<file path="config.mk">
export PLATFORM = asap7
export DESIGN_NAME = if_bpu
export DESIGN_NICKNAME = d
export VERILOG_FILES = /design/src/rtl/if_bpu.sv
export SDC_FILE = /design/constraint.sdc
export NUM_CORES = 1
export LEC_CHECK = 0
export BUFFER_PORTS_ARGS = -buffer_cell BUFx3_ASAP7_75t_R
export CAP_MARGIN = 40
export CORE_MARGIN = 1.5
export CORE_UTILIZATION = 40
export CORNER = BC
export CTS_BUF_LIST = BUFx16f_ASAP7_75t_R
export DETAILED_ROUTE_END_ITERATION = 6
export SLEW_MARGIN = 20
export SYNTH_ARGS = -nofsm -noshare
export SYNTH_HDL_FRONTEND = slang
export SYNTH_SLANG_ARGS = --single-unit
</file>
<file path="constraint.sdc">
# times in ps, capacitances in fF
create_clock -name clk_i -period 1900 [get_ports clk_i]
set_input_delay 0 -clock clk_i [delete_from_list [all_inputs] [get_ports clk_i]]
set_output_delay 0 -clock clk_i [all_outputs]
set_load 10 [all_outputs]
</file>
<file path="src/rtl/if_bpu.sv">
// if_bpu: IF-stage next-PC predictor.
// Decodes JAL/JALR/BRANCH from the fetched word and predicts direction and
// target in the same cycle. Conditional branches consult a table of 2-bit
// saturating counters trained from EX; returns come from a small circular
// return address stack.
module if_bpu #(
  parameter int XLEN        = 32,
  parameter int BHT_ENTRIES = 64,
  parameter int RAS_DEPTH   = 4
) (
  input  logic                           clk_i,
  input  logic                           rst_i,
  input  logic                           instr_valid_i,
  input  logic [XLEN-1:0]                pc_i,
  input  logic [31:0]                    instr_i,
  input  logic                           stall_i,
  input  logic                           flush_i,
  input  logic                           upd_valid_i,
  input  logic [XLEN-1:0]                upd_pc_i,
  input  logic                           upd_taken_i,
  output logic                           pred_cf_o,
  output logic                           pred_taken_o,
  output logic [XLEN-1:0]                pred_target_o,
  output logic [$clog2(RAS_DEPTH):0]     ras_cnt_o
);

  localparam int IDX = $clog2(BHT_ENTRIES);
  localparam int PW  = $clog2(RAS_DEPTH);
  localparam logic [PW:0] CNT_MAX = (PW+1)'(RAS_DEPTH);

  localparam logic [6:0] OP_JAL    = 7'b1101111;
  localparam logic [6:0] OP_JALR   = 7'b1100111;
  localparam logic [6:0] OP_BRANCH = 7'b1100011;

  // State
  logic [1:0]      bht [BHT_ENTRIES];
  logic [XLEN-1:0] ras [RAS_DEPTH];
  logic [PW-1:0]   ptr;      // next free slot; top entry sits at ptr-1
  logic [PW:0]     cnt;

  // Decode
  logic [6:0]      opcode;
  logic [4:0]      rd, rs1;
  logic            is_jal, is_jalr, is_br;
  logic            rd_link, rs1_link;
  logic            is_call, is_ret;
  logic [XLEN-1:0] imm_j, imm_b;
  logic [XLEN-1:0] pc_plus4;
  logic [PW-1:0]   top_idx;
  logic [IDX-1:0]  lk_idx, up_idx;
  logic [1:0]      lk_ctr;
  logic            fire;
  logic            unused_upd_bits;

  assign opcode   = instr_i[6:0];
  assign rd       = instr_i[11:7];
  assign rs1      = instr_i[19:15];
  assign is_jal   = (opcode == OP_JAL);
  assign is_jalr  = (opcode == OP_JALR);
  assign is_br    = (opcode == OP_BRANCH);
  assign rd_link  = (rd == 5'd1) || (rd == 5'd5);
  assign rs1_link = (rs1 == 5'd1) || (rs1 == 5'd5);

  // A JALR with the same link register as rd and rs1 is a plain call, not a
  // return; distinct link registers on both sides is a coroutine swap.
  assign is_ret  = is_jalr && rs1_link && !(rd_link && (rd == rs1));
  assign is_call = (is_jal || is_jalr) && rd_link;

  assign imm_j = {{(XLEN-21){instr_i[31]}}, instr_i[31], instr_i[19:12],
                  instr_i[20], instr_i[30:21], 1'b0};
  assign imm_b = {{(XLEN-13){instr_i[31]}}, instr_i[31], instr_i[7],
                  instr_i[30:25], instr_i[11:8], 1'b0};

  assign pc_plus4 = pc_i + XLEN'(4);
  assign top_idx  = ptr - PW'(1);
  assign lk_idx   = pc_i[IDX+1:2];
  assign up_idx   = upd_pc_i[IDX+1:2];
  assign lk_ctr   = bht[lk_idx];
  assign fire     = instr_valid_i && !stall_i && !flush_i;
  assign ras_cnt_o = cnt;

  // Only the index bits of the update PC address the table.
  assign unused_upd_bits = ^{upd_pc_i[XLEN-1:IDX+2], upd_pc_i[1:0]};

  // Same-cycle prediction; lookups see pre-update table contents.
  always_comb begin
    pred_cf_o     = 1'b0;
    pred_taken_o  = 1'b0;
    pred_target_o = pc_plus4;
    if (instr_valid_i) begin
      if (is_jal) begin
        pred_cf_o     = 1'b1;
        pred_taken_o  = 1'b1;
        pred_target_o = pc_i + imm_j;
      end else if (is_br) begin
        pred_cf_o = 1'b1;
        if (lk_ctr[1]) begin
          pred_taken_o  = 1'b1;
          pred_target_o = pc_i + imm_b;
        end
      end else if (is_jalr) begin
        pred_cf_o = 1'b1;
        // Non-return JALRs and returns with an empty stack fall through;
        // EX resolves them.
        if (is_ret && (cnt != '0)) begin
          pred_taken_o  = 1'b1;
          pred_target_o = ras[top_idx];
        end
      end
    end
  end

  // Return address stack: circular, oldest entry overwritten when full.
  always_ff @(posedge clk_i or posedge rst_i) begin
    if (rst_i) begin
      ptr <= '0;
      cnt <= '0;
      for (int i = 0; i < RAS_DEPTH; i++) ras[i] <= '0;
    end else if (flush_i) begin
      ptr <= '0;
      cnt <= '0;
    end else if (fire) begin
      if (is_call && is_ret && (cnt != '0)) begin
        ras[top_idx] <= pc_plus4;
      end else if (is_call) begin
        ras[ptr] <= pc_plus4;
        ptr      <= ptr + PW'(1);
        if (cnt != CNT_MAX) cnt <= cnt + (PW+1)'(1);
      end else if (is_ret && (cnt != '0)) begin
        ptr <= top_idx;
        cnt <= cnt - (PW+1)'(1);
      end
    end
  end

  // Branch history table: 2-bit saturating counters trained from EX.
  always_ff @(posedge clk_i or posedge rst_i) begin
    if (rst_i) begin
      for (int i = 0; i < BHT_ENTRIES; i++) bht[i] <= 2'b01;
    end else if (upd_valid_i) begin
      if (upd_taken_i) begin
        if (bht[up_idx] != 2'b11) bht[up_idx] <= bht[up_idx] + 2'b01;
      end else begin
        if (bht[up_idx] != 2'b00) bht[up_idx] <= bht[up_idx] - 2'b01;
      end
    end
  end

endmodule

</file>
==> run_summary.xml <==
<?xml version="1.0" encoding="UTF-8"?>
<metrics>
  <group name="global_route">
    <metric name="grt_start_max_net_pins" unit="">112</metric>
    <metric name="vias_in_the_first_global_route" unit="">20800</metric>
    <metric name="tot_gr_track_use" unit="%">10.4</metric>
    <metric name="wire_length_of_the_first_global_routing_pass" unit="mm">12.4</metric>
    <metric name="globalRouteOverflowTotal" unit="">0</metric>
  </group>
  <group name="sta">
    <metric name="worst_slew_pin_slew" unit="ps">258</metric>
    <metric name="final_worst_path_period_need" unit="ps">598</metric>
    <metric name="report.final.setup_viol" unit="">0</metric>
    <metric name="worst_clock_skew" unit="ps">7.92</metric>
    <metric name="final_hold_viol_count" unit="">0</metric>
    <metric name="postLayoutSetupSlackWorst" unit="ps">1302</metric>
    <metric name="finalSetupTns" unit="ps">0</metric>
    <metric name="timing.final.max_slew_violations" unit="">0</metric>
    <metric name="clock.fmax" unit="MHz">1670</metric>
    <metric name="setup_repair_after_global_routing_missed_its_margin" unit="">false</metric>
    <metric name="slew-limit-headroom" unit="%">19.5</metric>
    <metric name="layout_worst_path_cycle_share" unit="%">31.5</metric>
  </group>
  <group name="logic_synthesis">
    <metric name="ys_seq_elements" unit="">261</metric>
    <metric name="distinct_cells_synth" unit="">52</metric>
    <metric name="seq_area_frac_synth" unit="%">32.9</metric>
    <metric name="ys.flop_type" unit="">DFFASRHQNx1_ASAP7_75t_R</metric>
    <metric name="yosys.area.top_type" unit="">DFFASRHQNx1_ASAP7_75t_R</metric>
    <metric name="async_s_r_ff_share_synth" unit="%">100</metric>
    <metric name="netlist_area" unit="sq um">300</metric>
    <metric name="syn-instance-count" unit="">2268</metric>
    <metric name="ys.warnings.count" unit="">1</metric>
    <metric name="post-synth-top-count-cell" unit="">DFFASRHQNx1_ASAP7_75t_R</metric>
    <metric name="synthTopCellsByArea" unit="">DFFASRHQNx1_ASAP7_75t_R (33%), OA21x2_ASAP7_75t_R (7.5%), NAND2x1_ASAP7_75t_R (7.1%), AOI21x1_ASAP7_75t_R (4.5%), XNOR2x2_ASAP7_75t_R (4.1%)</metric>
    <metric name="commonest_cells_in_the_netlist" unit="">DFFASRHQNx1_ASAP7_75t_R (261), NAND2x1_ASAP7_75t_R (245), OA21x2_ASAP7_75t_R (222), BUFx2_ASAP7_75t_R (161), INVx1_ASAP7_75t_R (136)</metric>
    <metric name="synth.top_cell.area_share" unit="%">32.9</metric>
    <metric name="synth.avg_cell_area" unit="sq um">0.132</metric>
  </group>
  <group name="cells_and_area">
    <metric name="diodes" unit="">0</metric>
    <metric name="design.final.nets" unit="">2670</metric>
    <metric name="post_route_cells_drive_above_1_share" unit="%">36.1</metric>
    <metric name="stdcell_area" unit="sq um">331</metric>
    <metric name="flow.area_growth_from_synthesis" unit="%">10.1</metric>
  </group>
  <group name="drt">
    <metric name="drc" unit="">0</metric>
    <metric name="dr.first_iter.drc_count" unit="">499</metric>
    <metric name="routedLengthm2" unit="mm">2.89</metric>
    <metric name="finalWirelength" unit="mm">8.33</metric>
    <metric name="antenna_violating_nets_post_route" unit="">0</metric>
    <metric name="dr_total_vias" unit="">23700</metric>
    <metric name="wl_per_cell" unit="microns">2.95</metric>
    <metric name="length_of_routed_m4_wiring" unit="microns">809</metric>
    <metric name="dr.pass1.iters" unit="">4</metric>
    <metric name="dr_vias_cell" unit="">8.39</metric>
    <metric name="amount_of_wire_on_m3_after_detailed_routing" unit="mm">4.38</metric>
  </group>
  <group name="power">
    <metric name="power_switching" unit="mW">0.203</metric>
    <metric name="ir_drop" unit="mV">1.11</metric>
    <metric name="logic_gate_share_of_total_power" unit="%">32.2</metric>
    <metric name="power.switching_fraction" unit="%">34.9</metric>
    <metric name="internal_power" unit="mW">0.379</metric>
    <metric name="leak_pwr" unit="nW">209</metric>
    <metric name="reg_power_share" unit="%">39.4</metric>
    <metric name="clock_power_share" unit="%">28.4</metric>
    <metric name="power_per_cell_area" unit="mW/mm^2">1760</metric>
  </group>
  <group name="setup_path">
    <metric name="cp-end-kind" unit="">flop</metric>
    <metric name="crit_path_start_kind" unit="">primary input</metric>
    <metric name="cp_data_required_time" unit="ps">1941</metric>
    <metric name="delay_of_the_slowest_critical_path_stage" unit="ps">137</metric>
    <metric name="crit_path_max_fanout" unit="">38</metric>
    <metric name="chain_of_cells_forming_the_critical_path" unit="">BUFx3 -&gt; INVx1 -&gt; OR3x1 -&gt; OA22x2 -&gt; OA211x2 -&gt; AOI221x1 -&gt; OA31x2 -&gt; FAx1 -&gt; BUFx3 -&gt; INVx1 -&gt; BUFx12 -&gt; OR3x1 -&gt; OAI21x1</metric>
    <metric name="path_class" unit="">primary input to flop</metric>
    <metric name="critPathArrivalTime" unit="ps">638</metric>
    <metric name="r2r_slack" unit="ps">1371</metric>
    <metric name="worst_path_max_delay_cell" unit="">FAx1_ASAP7_75t_R</metric>
  </group>
  <group name="placement">
    <metric name="place.gp.congestion" unit="">0.587</metric>
    <metric name="dpl.hpwl" unit="mm">5.89</metric>
    <metric name="place_ws" unit="ps">1269</metric>
    <metric name="placed_cell_area" unit="sq um">319</metric>
    <metric name="io_buffers" unit="">113</metric>
  </group>
  <group name="floorplan">
    <metric name="io_pins" unit="">140</metric>
    <metric name="die_width" unit="microns">30.4</metric>
    <metric name="floorplan.die.height" unit="microns">30.4</metric>
    <metric name="coreArea" unit="sq um">747</metric>
    <metric name="floorplan_die_area" unit="sq um">924</metric>
    <metric name="initial_utilization" unit="%">40.2</metric>
    <metric name="number_of_standard_cell_rows_in_the_floorplan" unit="">101</metric>
  </group>
  <group name="cts">
    <metric name="cts_root_buffer" unit="">BUFx16f_ASAP7_75t_R</metric>
    <metric name="longest_clk_path_bufs" unit="">3</metric>
    <metric name="postCtsResizedCells" unit="">0</metric>
    <metric name="clock_tree_from_tritoncts" unit="">built</metric>
    <metric name="h_tree_depth" unit="">1</metric>
    <metric name="cts_sinks" unit="">261</metric>
    <metric name="cts_inserted_buffers" unit="">17</metric>
    <metric name="clk-insertion-delay-late" unit="ps">60</metric>
    <metric name="clock_slew_seen_by_the_registers_of_the_worst_setup_and_hold_paths" unit="ps">12</metric>
  </group>
  <group name="status">
    <metric name="run_status" unit="">completed</metric>
  </group>
  <group name="job">
    <metric name="cap_violations" unit="">0</metric>
  </group>
  <group name="hold_path">
    <metric name="worst_hold_path_type" unit="">primary input to flop</metric>
  </group>
</metrics>
==> worst max-delay path: cells and delay by family <==
kind                     cells  cell delay, ps
buffers and inverters        5             233
AND/OR/NAND/NOR              2              95
AO/OA/AOI/OAI                5             130
adder cells (fa/ha/maj)      1             137
==> worst paths after layout <==
| path | startpoint | end | cells past startpoint |
|---|---|---|---|
| worst max-delay path | upd_pc_i[4] | bht[13] | 13 |
| worst min-delay path | flush_i | ptr[0] | 6 |
| worst max register to register | bht[90] | bht[13] | 12 |
| worst min register to register | bht[94] | bht[94] | 1 |
| max in group asynchronous | rst_i | bht[116] | 9 |
| min in group asynchronous | rst_i | bht[61] | 7 |
==> registers in the layout, indices dropped and copies added (netlist names) <==
signal,cells
bht,128
ptr,2
ras,128
ras_cnt_o,3
==> power by group through the flow <==
stage / logic (mW) / clock network, mW / registers, mW
2_1_floorplan: 0.156 / 0 / 0.236
3_3_place_gp: 0.177 / 0 / 0.233
3_5_place_dp: 0.183 / 0 / 0.233
4_1_cts: 0.186 / 0.167 / 0.229
5_1_grt: 0.194 / 0.173 / 0.230
6_report: 0.187 / 0.166 / 0.229
==> cell type report <==
cell class              instances  area (sq um)
clock buffers                  17          5.45
clock inverters                 9          1.20
fillers                      3746           416
inverters                     138          6.09
multi-input cells            1678           180
flip-flops and latches        261          98.9
well taps                     253          7.38
tie cells                     261          11.4
repair buffers                207          20.1
==> through the flow <==
step	util [%]	total power, mW	hold WS [ps]	instances
after floorplan	-	0.392	-5.97	2528
after global placement	42.2	0.410	10.7	2714
after detailed placement	42.7	0.416	11.1	2730
after CTS	44.3	0.583	0.206	2823
after global routing	44.3	0.597	2.45	2824
final	44.3	0.583	4.69	2824
==> timing repair <==
action	4_1_cts	5_1_grt
hold endpoints to repair	184	4
hold buffers	67	1
setup buffers	0	0
==> placed cells by master (no fill, tap or decap), types with 25 or more instances in the layout <==
cell,instances
XOR2x2_ASAP7_75t_R,58
AO21x1_ASAP7_75t_R,131
BUFx3_ASAP7_75t_R,120
TIEHIx1_ASAP7_75t_R,261
OAI21x1_ASAP7_75t_R,45
OA211x2_ASAP7_75t_R,97
AND3x1_ASAP7_75t_R,126
OR4x1_ASAP7_75t_R,43
OA21x2_ASAP7_75t_R,222
NAND2x1_ASAP7_75t_R,245
BUFx16f_ASAP7_75t_R,25
OR3x1_ASAP7_75t_R,86
INVx1_ASAP7_75t_R,137
NOR2x1_ASAP7_75t_R,43
AND5x1_ASAP7_75t_R,25
OR2x2_ASAP7_75t_R,48
AO221x1_ASAP7_75t_R,34
DFFASRHQNx1_ASAP7_75t_R,261
BUFx2_ASAP7_75t_R,68
AND2x2_ASAP7_75t_R,125
XNOR2x2_ASAP7_75t_R,76
AOI21x1_ASAP7_75t_R,117
==> routing by layer <==
| layer | up-vias | global-route usage [%] | share of wire (%) |
|---|---|---|---|
| M3 | 1725 | 23.1 | 53 |
| M7 | - | 0 | 0 |
| M2 | 13500 | 23.8 | 35 |
| M5 | 2 | 1.86 | 3.0 |
| M4 | 177 | 1.55 | 9.7 |
| M1 | 8308 | - | - |
| M6 | 0 | 0 | 0.012 |
==> kinds of logic (layout without fill, tap and decap cells) <==
logic type	after synthesis	count (layout)	synth area share (%)
buf+inv	328	371	7.06
flops	261	261	32.9
simple gates	785	785	24.0
fa+ha+maj	16	16	0.772
other cells	1	261	0.0146
compound gates	743	743	28.0
xor+xnor	134	134	7.16
Power figures use the tool's default switching activity.
